**config.mk**
```make
export PLATFORM = ihp-sg13g2
export DESIGN_NAME = axis_arb_mux
export DESIGN_NICKNAME = d
export VERILOG_FILES = /design/src/rtl/axis_pkg.sv /design/src/rtl/rr_arbiter.sv /design/src/rtl/axis_arb_mux.sv
export SDC_FILE = /design/constraint.sdc
export NUM_CORES = 1
export LEC_CHECK = 0
export ABC_AREA = 1
export BUFFER_PORTS_ARGS = -buffer_cell sg13g2_buf_2
export CAP_MARGIN = 40
export CORE_MARGIN = 25
export CORE_UTILIZATION = 30
export CTS_CLUSTER_DIAMETER = 40
export DETAILED_ROUTE_END_ITERATION = 8
export GPL_ROUTABILITY_DRIVEN = 0
export HOLD_SLACK_MARGIN = 0.05
export MAX_ROUTING_LAYER = Metal4
export PLACE_DENSITY = 0.61
export SETUP_SLACK_MARGIN = 0.3
export SLEW_MARGIN = 40
export SYNTH_ARGS = -nofsm -noshare
export SYNTH_HDL_FRONTEND = slang
export SYNTH_HIERARCHICAL = 1
export SYNTH_SLANG_ARGS = --single-unit
```
**constraint.sdc**
```tcl
create_clock -name clk -period 3.98 [get_ports clk]
set_clock_uncertainty 0.05 [all_clocks]
set_input_delay 0.199 -clock clk [delete_from_list [all_inputs] [get_ports clk]]
set_output_delay 0.199 -clock clk [all_outputs]
set_load 0.005 [all_outputs]
```
**src/rtl/axis_pkg.sv**
```systemverilog
// Shared types and helpers for the AXI-Stream round-robin arbiter/mux.
// State enum plus the round-robin winner search used by rr_arbiter.
package axis_pkg;

    typedef enum logic [0:0] {IDLE, LOCKED} state_e;

    // Upper bound on channel count the search helper supports.
    localparam int unsigned RR_MAX_N = 64;

    // First set bit at or after ptr, wrapping modulo n; 0 when none is set.
    function automatic int unsigned rr_pick(input logic [RR_MAX_N-1:0] valid,
                                            input int unsigned         ptr,
                                            input int unsigned         n);
        int unsigned pick;
        int unsigned idx;
        pick = 0;
        for (int k = RR_MAX_N - 1; k >= 0; k--) begin
            if (unsigned'(k) < n) begin
                idx = (ptr + unsigned'(k)) % n;
                if (valid[idx]) pick = idx;
            end
        end
        return pick;
    endfunction

endpackage

```
**src/rtl/rr_arbiter.sv**
```systemverilog
// Combinational round-robin priority encoder: returns the first requester
// at or after ptr (wrapping) and whether any request is present.
module rr_arbiter
    import axis_pkg::*;
#(
    parameter int unsigned N     = 8,
    parameter int unsigned SEL_W = (N > 1) ? $clog2(N) : 1
) (
    input  logic [N-1:0]     req,
    input  logic [SEL_W-1:0] ptr,
    output logic [SEL_W-1:0] winner,
    output logic             any_valid
);

    logic [RR_MAX_N-1:0] req_ext;

    always_comb begin
        req_ext        = '0;
        req_ext[N-1:0] = req;
        winner         = SEL_W'(rr_pick(req_ext, 32'(ptr), N));
        any_valid      = |req;
    end

endmodule

```
**src/rtl/axis_arb_mux.sv**
```systemverilog
// N-to-1 AXI-Stream round-robin arbiter/mux with a registered output stage.
// Define AXIS_ARB_MUX_LOCK_EN to hold the grant for a whole packet (until s_last).
module axis_arb_mux
    import axis_pkg::*;
#(
    parameter int unsigned WIDTH = 16,
    parameter int unsigned N     = 8,
    parameter int unsigned SEL_W = (N > 1) ? $clog2(N) : 1
) (
    input  logic               clk,
    input  logic               rst_n,
    input  logic [N*WIDTH-1:0] s_data,
    input  logic [N-1:0]       s_valid,
    input  logic [N-1:0]       s_last,
    output logic [N-1:0]       s_ready,
    output logic [WIDTH-1:0]   m_data,
    output logic               m_valid,
    output logic               m_last,
    input  logic               m_ready,
    output logic [SEL_W-1:0]   grant_id,
    output logic               busy
);

    state_e             state_q, state_d;
    logic [SEL_W-1:0]   rr_ptr_q, rr_ptr_d;
    logic [SEL_W-1:0]   lock_id_q, lock_id_d;
    logic [SEL_W-1:0]   grant_q, grant_d;
    logic [WIDTH-1:0]   m_data_q, m_data_d;
    logic               m_valid_q, m_valid_d;
    logic               m_last_q, m_last_d;

    logic [SEL_W-1:0]   arb_winner, sel;
    logic               arb_any, sel_any;
    logic               ld, accept;

    rr_arbiter #(
        .N     (N),
        .SEL_W (SEL_W)
    ) u_rr_arbiter (
        .req       (s_valid),
        .ptr       (rr_ptr_q),
        .winner    (arb_winner),
        .any_valid (arb_any)
    );

    // In LOCKED only the locked channel may be selected.
    always_comb begin
        sel     = arb_winner;
        sel_any = arb_any;
        if (state_q == LOCKED) begin
            sel     = lock_id_q;
            sel_any = s_valid[lock_id_q];
        end
    end

    assign ld     = !m_valid_q || m_ready;
    // rst_n gating keeps s_ready low throughout reset even though ld is high then.
    assign accept = sel_any && ld && rst_n;

    always_comb begin
        s_ready = '0;
        if (accept) s_ready[sel] = 1'b1;
    end

    always_comb begin
        state_d   = state_q;
        rr_ptr_d  = rr_ptr_q;
        lock_id_d = lock_id_q;
        grant_d   = grant_q;
        m_data_d  = m_data_q;
        m_valid_d = m_valid_q;
        m_last_d  = m_last_q;

        if (ld) begin
            m_valid_d = accept;
            if (accept) begin
                m_data_d = s_data[sel*WIDTH +: WIDTH];
                m_last_d = s_last[sel];
            end
        end

        if (accept) begin
            grant_d = sel;
            unique case (state_q)
                IDLE: begin
                    rr_ptr_d = (sel == SEL_W'(N - 1)) ? '0 : sel + 1'b1;
`ifdef AXIS_ARB_MUX_LOCK_EN
                    if (!s_last[sel]) begin
                        state_d   = LOCKED;
                        lock_id_d = sel;
                    end
`endif
                end
                LOCKED: begin
                    if (s_last[sel]) state_d = IDLE;
                end
                default: state_d = IDLE;
            endcase
        end
    end

    always_ff @(posedge clk or negedge rst_n) begin
        if (!rst_n) begin
            state_q   <= IDLE;
            rr_ptr_q  <= '0;
            lock_id_q <= '0;
            grant_q   <= '0;
            m_data_q  <= '0;
            m_valid_q <= 1'b0;
            m_last_q  <= 1'b0;
        end else begin
            state_q   <= state_d;
            rr_ptr_q  <= rr_ptr_d;
            lock_id_q <= lock_id_d;
            grant_q   <= grant_d;
            m_data_q  <= m_data_d;
            m_valid_q <= m_valid_d;
            m_last_q  <= m_last_d;
        end
    end

    assign m_data   = m_data_q;
    assign m_valid  = m_valid_q;
    assign m_last   = m_last_q;
    assign grant_id = grant_q;

`ifdef AXIS_ARB_MUX_LOCK_EN
    assign busy = (state_q == LOCKED);
`else
    assign busy = 1'b0;
`endif

endmodule

```
==> results.sh, run 1 <==
export IMPL_worstHoldStart="m_ready"
export IMPL_worstPathRequired_ns=3.73
export IMPL_critPathTopFamily="simple AND/OR/NAND/NOR gates"
export IMPL_drv_fanout=0
export IMPL_period_needed_ns=3.00
export IMPL_tritoncts="built"
export IMPL_ant_nets=0
export IMPL_mostFrequentLayoutCells="nand2_1, buf_2, nor2_1"
export IMPL_critPathLaunch="rr_ptr_q[1]"
export IMPL_rrSetupSlack_ns=1.14
export IMPL_critical_path_most_common_cell="nand2_1"
export IMPL_path_class="flip-flop to output pin"
export IMPL_drt_total_wl_um=20600
export IMPL_synth_avg_cell_area_um2=10.3
export IMPL_initial_core_util_pct=30.8
export IMPL_drc_errors=0
export IMPL_hpwlAfterDp_um=17900
export IMPL_cp_arrival_ns=2.76
export IMPL_outcome="completed"
export IMPL_finalSetupViolations=0
export IMPL_wl_metal3_um=10400
export IMPL_synth_seq_cells=25
export IMPL_syn2layout_area_growth_pct=31.1
export IMPL_yosys_warnings=4
export IMPL_crit_path_end="s_ready[0]"
export IMPL_netlist_area_um2=5480
export IMPL_synth_fp_nets=679
export IMPL_die_area_um2=34300
export IMPL_die_w_um=185
export IMPL_root_buffer="buf_4"
export IMPL_cp_cell_sequence="buf_1 > xnor2_1 > nand2_1 > nand2_1 > nor2_1 > a21oi_2 > nand2_1 > nand2_1 > nand2_1 > nand2_1 > nand2_1 > nand2_1 > nand2_1 > inv_1 > nor2_1 > nor2_1 > inv_1 > nor3_1 > buf_2"
export IMPL_grt_pass1_vias=4298
export IMPL_drt_iter0_markers=241
export IMPL_io_pins=177
export IMPL_drive_gt1_share_pct=26.8
export IMPL_rsz0062_at_grt="no"
export IMPL_numCtsBuffers=5
export IMPL_hold_viol_final=0
export IMPL_via_per_inst=5.55
export IMPL_grt_use_total_pct=11.0
export IMPL_cp_start_kind="flip-flop"
export IMPL_r2r_start="rr_ptr_q[1]"
export IMPL_ctsHoldBuffers=0
export IMPL_worst_pin_slew_ns=0.429
export IMPL_clkLatencyLatePin_ns=0.19
export IMPL_tns_ns=0
export IMPL_dr_total_vias=4057
export IMPL_worst_path_max_delay_cell="xnor2_1"
export IMPL_cts_htree_levels=2
export IMPL_grt_max_degree=9
export IMPL_synthFlopType="dfrbpq_1"
export IMPL_clock_path_buffers=2
export IMPL_wl_metal4_um=487
export IMPL_nets=877
export IMPL_portBuffers=175
export IMPL_firstDrtPassIters=4
export IMPL_slew_headroom_pct=82.9
export IMPL_slew_viol_final=0
export IMPL_end_kind="output pin"
export IMPL_critical_path_max_fanout=8
export IMPL_maxCapViolCount=0
export IMPL_grt_first_pass_wirelength_um=29800
export IMPL_tapCellCount=0
export IMPL_r2r_worst_path_cells=22
export IMPL_crit_cells=19
export IMPL_detail_route_wl_per_cell_um=28.2
export IMPL_floorplan_rows=35
export IMPL_cts_setup_buffers=0
export IMPL_ys_seq_area_share_pct=22.4
export IMPL_core_um2=17800
export IMPL_r2r_end="m_data[11]"
export IMPL_synth_cell_types=30
export IMPL_finalCritPeriodShare_pct=75.5
export IMPL_cts_sinks=25
export IMPL_grt_antenna_before_repair=0
export IMPL_syn_inst=532
export IMPL_n_fill_cell=1245
export IMPL_min_path_type="input port to flip-flop"
export IMPL_grt_ovfl_total=0
export IMPL_post_cts_resized=0
export IMPL_path_clk_slew_ns=0.05
export IMPL_n_antenna_cell=0
export IMPL_final_common_cell="nand2_1"
export IMPL_max_freq_ghz=0.333
export IMPL_die_y_um=185
export IMPL_wl_metal2_um=9710
export IMPL_worst_path_buf_inv=4
export IMPL_crit_path_max_incr_delay_ns=0.40
==> worst min-delay path by stage <==
| stage | depth (start not counted) | to |
|---|---|---|
| 2_1_floorplan | 2 | grant_id[1] |
| 3_3_place_gp | 2 | grant_id[1] |
| 3_5_place_dp | 2 | m_data[12] |
| 4_1_cts | 2 | m_valid |
| 5_1_grt | 2 | m_valid |
| 6_report | 2 | m_valid |
==> cell usage after synthesis (5+ instances only) <==
cell / instances / area, um^2
a21oi_1: 46 / 417
a22oi_1: 15 / 163
buf_1: 17 / 123
buf_2: 7 / 63.5
dfrbpq_1: 25 / 1220
inv_1: 24 / 131
nand2_1: 181 / 1310
nand2b_1: 47 / 426
nand3_1: 39 / 354
nand3b_1: 8 / 102
nor2_1: 60 / 435
nor2_2: 5 / 54.4
nor2b_1: 7 / 63.5
nor3_1: 5 / 45.4
nor4_1: 5 / 54.4
o21ai_1: 17 / 154
==> metrics by stage <==
step / setup WS, ns / utilization (%) / instance area [um^2] / hold WS, ns / cells
CTS: 0.991 / 40.4 / 7180 / 0.0902 / 731
global placement: 1.25 / 39.9 / 7090 / 0.232 / 723
floorplan: 1.93 / - / 5480 / 0.226 / 532
global route: 0.752 / 40.4 / 7180 / 0.0866 / 731
finish: 0.975 / 40.4 / 7180 / 0.0982 / 731
detailed placement: 1.18 / 39.9 / 7090 / 0.235 / 723
==> kinds of logic (layout without fill, tap and decap cells) <==
family / after synthesis / in the layout / share of synthesized area, %
AND/OR/NAND/NOR: 364 / 364 / 53.5
XOR/XNOR: 3 / 3 / 0.795
buffers and inverters: 55 / 254 / 8.22
AO/OA/AOI/OAI: 83 / 83 / 14.7
multiplexers: 1 / 1 / 0.331
other: 1 / 1 / 0.133
flip-flops: 25 / 25 / 22.4
==> metal layers <==
| metal | up-vias | GRT usage (%) | part of all wire, % |
|---|---|---|---|
| Metal1 | 2129 | - | - |
| Metal2 | 1822 | 17.4 | 47 |
| Metal3 | 106 | 14.5 | 50 |
| Metal4 | 0 | 0.0792 | 2.4 |
| Metal5 | - | - | 0 |
==> sequential cells by signal, indices dropped and copies added, names as in the netlist <==
name and count:
m_data 16, grant_id 3, rr_ptr_q 3, m_last 1
m_valid 1, state_q 1
==> layout make-up <==
type | count | area (um^2) | share of cell area, %
Clock buffer | 5 | 72.6 | 1.01
Clock inverter | 3 | 16.3 | 0.228
Inverter | 27 | 156 | 2.17
Multi-Input combinational cell | 451 | 3790 | 52.9
Sequential cell | 25 | 1220 | 17.1
Tie cell | 1 | 7.26 | 0.101
Timing Repair Buffer | 219 | 1910 | 26.6
==> worst register-to-register path: stages, from the launching register on <==
cell and delay (ns):
dfrbpq_1 0.20, buf_1 0.18, xnor2_1 0.40, nand2_1 0.13, nand2_1 0.08, nor2_1 0.08, a21oi_2 0.12, and2_1 0.11
nand2_1 0.05, nand2_1 0.05, nand2_1 0.05, nand2_1 0.04, nand2_1 0.05, nand2_1 0.13, inv_1 0.10, nor2_2 0.12
buf_1 0.17, buf_1 0.13, buf_1 0.19, nand2_1 0.09, a21oi_1 0.09, o21ai_1 0.07, nand2_1 0.05
Power of run 1 is left out: the tool's default activity adds up to more than one toggle a clock period on the data nets, which glitch-free logic cannot reach.
==> run 2: changes to the inputs <==
--- a/config.mk
+++ b/config.mk
@@ -15,7 +15,7 @@
 export GPL_ROUTABILITY_DRIVEN = 0
 export HOLD_SLACK_MARGIN = 0.05
 export MAX_ROUTING_LAYER = Metal4
-export PLACE_DENSITY = 0.61
+export PLACE_DENSITY = 0.63
 export SETUP_SLACK_MARGIN = 0.3
 export SLEW_MARGIN = 40
 export SYNTH_ARGS = -nofsm -noshare
==> constraint.sdc (replaced) <==
create_clock -name clk -period 2.6 [get_ports clk]
set_clock_uncertainty 0.05 [all_clocks]
set_input_delay 0.13 -clock clk [delete_from_list [all_inputs] [get_ports clk]]
set_output_delay 0.13 -clock clk [all_outputs]
set_load 0.005 [all_outputs]
==> results.sh, run 2 (synthesis results as in run 1) <==
export IMPL_outcome="completed"
export IMPL_critical_path_max_fanout=7
export IMPL_numCtsBuffers=5
export IMPL_mostFrequentLayoutCells="buf_2, nand2_1, buf_1"
export IMPL_n_antenna_cell=0
export IMPL_initial_core_util_pct=30.8
export IMPL_cp_arrival_ns=2.10
export IMPL_grt_pass1_vias=4308
export IMPL_r2r_worst_path_cells=24
export IMPL_finalCritPeriodShare_pct=87.7
export IMPL_cp_cell_sequence="buf_1 > xor2_1 > buf_8 > buf_2 > nand2_2 > nand2_2 > nor2_1 > nor2_1 > nand3_1 > nand2_1 > nand2_1 > nand2_1 > nand2_1 > nand2_1 > nand2_2 > nand2_2 > nand2_2 > nor2_2 > buf_8 > inv_4 > nor3_2 > buf_2"
export IMPL_ant_nets=0
export IMPL_drt_iter0_markers=199
export IMPL_rrSetupSlack_ns=0.32
export IMPL_rsz0062_at_grt="yes"
export IMPL_slew_viol_final=0
export IMPL_clock_path_buffers=2
export IMPL_hpwlAfterDp_um=17700
export IMPL_grt_use_total_pct=11.0
export IMPL_worst_path_max_delay_cell="dfrbpq_2"
export IMPL_path_clk_slew_ns=0.06
export IMPL_nets=929
export IMPL_r2r_start="rr_ptr_q[0]"
export IMPL_tapCellCount=0
export IMPL_slew_headroom_pct=91.1
export IMPL_root_buffer="buf_4"
export IMPL_portBuffers=175
export IMPL_maxCapViolCount=0
export IMPL_n_fill_cell=1166
export IMPL_grt_antenna_before_repair=0
export IMPL_drt_total_wl_um=21600
export IMPL_floorplan_rows=35
export IMPL_cts_sinks=25
export IMPL_drc_errors=0
export IMPL_drv_fanout=0
export IMPL_io_pins=177
export IMPL_multi_input_area_um2=4000
export IMPL_min_path_type="input port to asynchronous set/reset pin"
export IMPL_worst_pin_slew_ns=0.224
export IMPL_tns_ns=0
export IMPL_path_class="flip-flop to output pin"
export IMPL_core_um2=17800
export IMPL_clkLatencyLatePin_ns=0.20
export IMPL_r2r_end="m_last"
export IMPL_grt_ovfl_total=0
export IMPL_firstDrtPassIters=4
export IMPL_dr_total_vias=4334
export IMPL_cts_htree_levels=2
export IMPL_via_per_inst=5.54
export IMPL_max_freq_ghz=0.439
export IMPL_hold_viol_final=0
export IMPL_cp_start_kind="flip-flop"
export IMPL_detail_route_wl_per_cell_um=27.6
export IMPL_period_needed_ns=2.28
export IMPL_grt_first_pass_wirelength_um=30100
export IMPL_end_kind="output pin"
export IMPL_die_w_um=185
export IMPL_final_common_cell="buf_2"
export IMPL_crit_path_max_incr_delay_ns=0.25
export IMPL_seq_area_um2=1230
export IMPL_worstPathRequired_ns=2.42
export IMPL_grt_max_degree=9
export IMPL_largest_register_ffs=16
export IMPL_drive_gt1_share_pct=37.2
export IMPL_die_y_um=185
export IMPL_die_area_um2=34300
export IMPL_syn2layout_area_growth_pct=51.4
export IMPL_tritoncts="built"
export IMPL_finalSetupViolations=0
-- run 2: cell types whose count changed in the layout (fill, tap and decap cells not counted), sizes merged --
cell / previous run / this run
buf: 224 / 275
dlygate4sd3: 0 / 1
-- run 2: critical path, delay by kind of cell (launching register included) --
| kind | cells | cell delay (ns) |
|---|---|---|
| AND/OR/NAND/NOR | 15 | 0.95 |
| buffers and inverters | 6 | 0.56 |
| flip-flops | 1 | 0.25 |
| XOR/XNOR | 1 | 0.14 |
-- run 2: per-stage QoR --
| step | setup slack [ns] | area (um^2) | utilization, % | hold WS (ns) | cells |
|---|---|---|---|---|---|
| after floorplan | 0.549 | 5480 | - | 0.161 | 532 |
| after global placement | 0.179 | 7200 | 40.5 | 0.229 | 734 |
| after detailed placement | 0.0444 | 7200 | 40.5 | 0.234 | 734 |
| after CTS | 0.269 | 7550 | 42.4 | 0.0934 | 761 |
| after global routing | 0.166 | 8290 | 46.6 | 0.0927 | 783 |
| final | 0.321 | 8290 | 46.6 | 0.0939 | 783 |
-- run 2: worst max path at each step --
stage	end	cells past startpoint	startpoint
2_1_floorplan	m_data[2]	20	rr_ptr_q[1]
3_3_place_gp	m_last	20	rr_ptr_q[0]
3_5_place_dp	m_data[11]	18	rr_ptr_q[0]
4_1_cts	s_ready[4]	20	rr_ptr_q[0]
5_1_grt	s_ready[6]	22	rr_ptr_q[0]
6_report	s_ready[6]	22	rr_ptr_q[0]
-- run 2: layer usage --
| layer | GRT usage [%] | vias to the layer above | wire length, um |
|---|---|---|---|
| Metal1 | - | 2235 | - |
| Metal2 | 18.0 | 1997 | 10700 |
| Metal3 | 13.9 | 102 | 10300 |
| Metal4 | 0.291 | 0 | 572 |
| Metal5 | - | - | 0 |
-- run 2: timing repair --
action / 4_1_cts / 5_1_grt
gates resized for setup: 15 / 105
pin swaps: 8 / 25
endpoints found under the hold margin: 1 / 0
hold buffers: 1 / 0
setup buffers: 18 / 22
setup endpoints to repair: 27 / 27
-- run 2: cell type report --
cell class	count	area share, %
clock inverters	3	0.197
repair buffers	271	33.5
multi-input cells	451	48.3
clock buffers	5	0.876
inverters	27	2.23
tie cells	1	0.0876
flip-flops and latches	25	14.8
Power of run 2 is left out for the same reason.
==> run 3: changes to the inputs <==
--- a/config.mk
+++ b/config.mk
@@ -15,9 +15,8 @@
 export GPL_ROUTABILITY_DRIVEN = 0
 export HOLD_SLACK_MARGIN = 0.05
 export MAX_ROUTING_LAYER = Metal4
-export PLACE_DENSITY = 0.63
 export SETUP_SLACK_MARGIN = 0.3
-export SLEW_MARGIN = 40
+export SLEW_MARGIN = 20
 export SYNTH_ARGS = -nofsm -noshare
 export SYNTH_HDL_FRONTEND = slang
 export SYNTH_HIERARCHICAL = 1
==> constraint.sdc (replaced) <==
create_clock -name clk -period 2.35 [get_ports clk]
set_clock_uncertainty 0.05 [all_clocks]
set_input_delay 0.1175 -clock clk [delete_from_list [all_inputs] [get_ports clk]]
set_output_delay 0.1175 -clock clk [all_outputs]
set_load 0.005 [all_outputs]
==> results.sh, run 3 (synthesis results as in run 1) <==
export IMPL_maxCapViolCount=0
export IMPL_initial_core_util_pct=30.8
export IMPL_grt_pass1_vias=4410
export IMPL_drive_gt1_share_pct=42.4
export IMPL_slew_headroom_pct=88.9
export IMPL_critPathLaunch="rr_ptr_q[0]"
export IMPL_path_class="flip-flop to flip-flop"
export IMPL_largest_register_ffs=16
export IMPL_grt_max_degree=9
export IMPL_max_freq_ghz=0.454
export IMPL_ant_nets=0
export IMPL_drc_errors=0
export IMPL_drt_total_wl_um=22300
export IMPL_clkLatencyLatePin_ns=0.20
export IMPL_cp_start_kind="flip-flop"
export IMPL_cp_arrival_ns=2.24
export IMPL_n_antenna_cell=0
export IMPL_die_w_um=185
export IMPL_grt_ovfl_total=0
export IMPL_core_um2=17800
export IMPL_fin_ws_ns=0.148
export IMPL_grt_use_total_pct=11.2
export IMPL_nets=941
export IMPL_worst_pin_slew_ns=0.278
export IMPL_hpwlAfterDp_um=17800
export IMPL_dr_total_vias=4481
export IMPL_dpl_worst_slack_ns=-0.0608
export IMPL_cts_htree_levels=2
export IMPL_end_kind="flip-flop"
export IMPL_mostFrequentLayoutCells="buf_2, nand2_1, nand2_2"
export IMPL_firstDrtPassIters=5
export IMPL_grt_antenna_before_repair=0
export IMPL_outcome="completed"
export IMPL_die_area_um2=34300
export IMPL_min_path_type="input port to flip-flop"
export IMPL_finalCritPeriodShare_pct=93.7
export IMPL_via_per_inst=5.64
export IMPL_floorplan_rows=35
export IMPL_io_pins=177
export IMPL_final_common_cell="buf_2"
export IMPL_fin_util_pct=48.3
export IMPL_drt_iter0_markers=270
export IMPL_cts_sinks=25
export IMPL_rsz0062_at_grt="yes"
export IMPL_grt_first_pass_wirelength_um=30700
export IMPL_die_y_um=185
export IMPL_detail_route_wl_per_cell_um=28.1
export IMPL_path_clk_slew_ns=0.06
export IMPL_critical_path_max_fanout=7
export IMPL_clock_path_buffers=2
export IMPL_r2r_start="rr_ptr_q[0]"
export IMPL_slew_viol_final=0
export IMPL_tapCellCount=0
export IMPL_root_buffer="buf_4"
export IMPL_drv_fanout=0
export IMPL_syn2layout_area_growth_pct=56.9
export IMPL_period_needed_ns=2.20
export IMPL_numCtsBuffers=5
export IMPL_finalSetupViolations=0
export IMPL_tritoncts="built"
export IMPL_worstPathRequired_ns=2.39
export IMPL_hold_viol_final=0
export IMPL_portBuffers=175
export IMPL_worstHoldStart="s_last[0]"
-- run 3: metal layers --
layer	routed length [um]	global-route usage (%)	vias up
Metal2	11100	18.6	2037
Metal3	10200	14.0	180
Metal1	-	-	2264
Metal4	987	0.0660	0
Metal5	0	-	-
-- run 3: layout make-up --
class / instances / area [um^2]
clock buffer: 5 / 72.6
clock inverter: 3 / 16.3
fill: 1128 / 9190
inverter: 27 / 178
multi-input combinational: 451 / 4140
sequential: 25 / 1230
tie: 1 / 7.26
timing repair buffer: 283 / 2950
-- run 3: worst paths after layout --
kind                               end  slack, ns  cells after the start
min in group asynchronous   m_data[13]       0.29                      2
max reg2reg                 m_data[12]       0.15                     25
max                         m_data[12]       0.15                     25
max in group asynchronous  grant_id[1]       1.50                      4
min reg2reg                grant_id[1]       0.25                      2
min                            state_q       0.12                      4
-- run 3: metrics by stage --
step	setup TNS [ns]	hold slack, ns	std cells	cell area (um^2)
6_report	0	0.122	795	8590
2_1_floorplan	0	0.149	532	5480
3_5_place_dp	-0.206	0.220	738	7270
3_3_place_gp	0	0.221	738	7270
5_1_grt	0	0.134	795	8590
4_1_cts	0	0.115	771	7910
-- run 3: critical path: stages (launching register included) --
cell	delay (ns)
dfrbpq_2	0.27
xnor2_1	0.15
buf_4	0.16
nand2_2	0.06
nand2_2	0.05
nor2_2	0.05
a21oi_2	0.10
and2_1	0.11
nand2_1	0.07
nand2_2	0.04
nand2_2	0.05
nand2_2	0.04
nand2_2	0.05
nand2_2	0.07
buf_1	0.09
buf_1	0.08
buf_1	0.08
buf_1	0.07
buf_1	0.07
buf_1	0.08
nand3_1	0.07
nand2_1	0.05
a21oi_1	0.06
nand2_1	0.04
nand2_1	0.05
nand2_1	0.03
-- run 3: timing repair --
item	in CTS	in global routing
setup buffers	24	24
hold endpoints to repair	1	0
endpoints found under the setup margin	30	28
gates resized for setup	85	87
hold buffers	1	0
pin swaps	17	28
Power of run 3 is left out for the same reason.
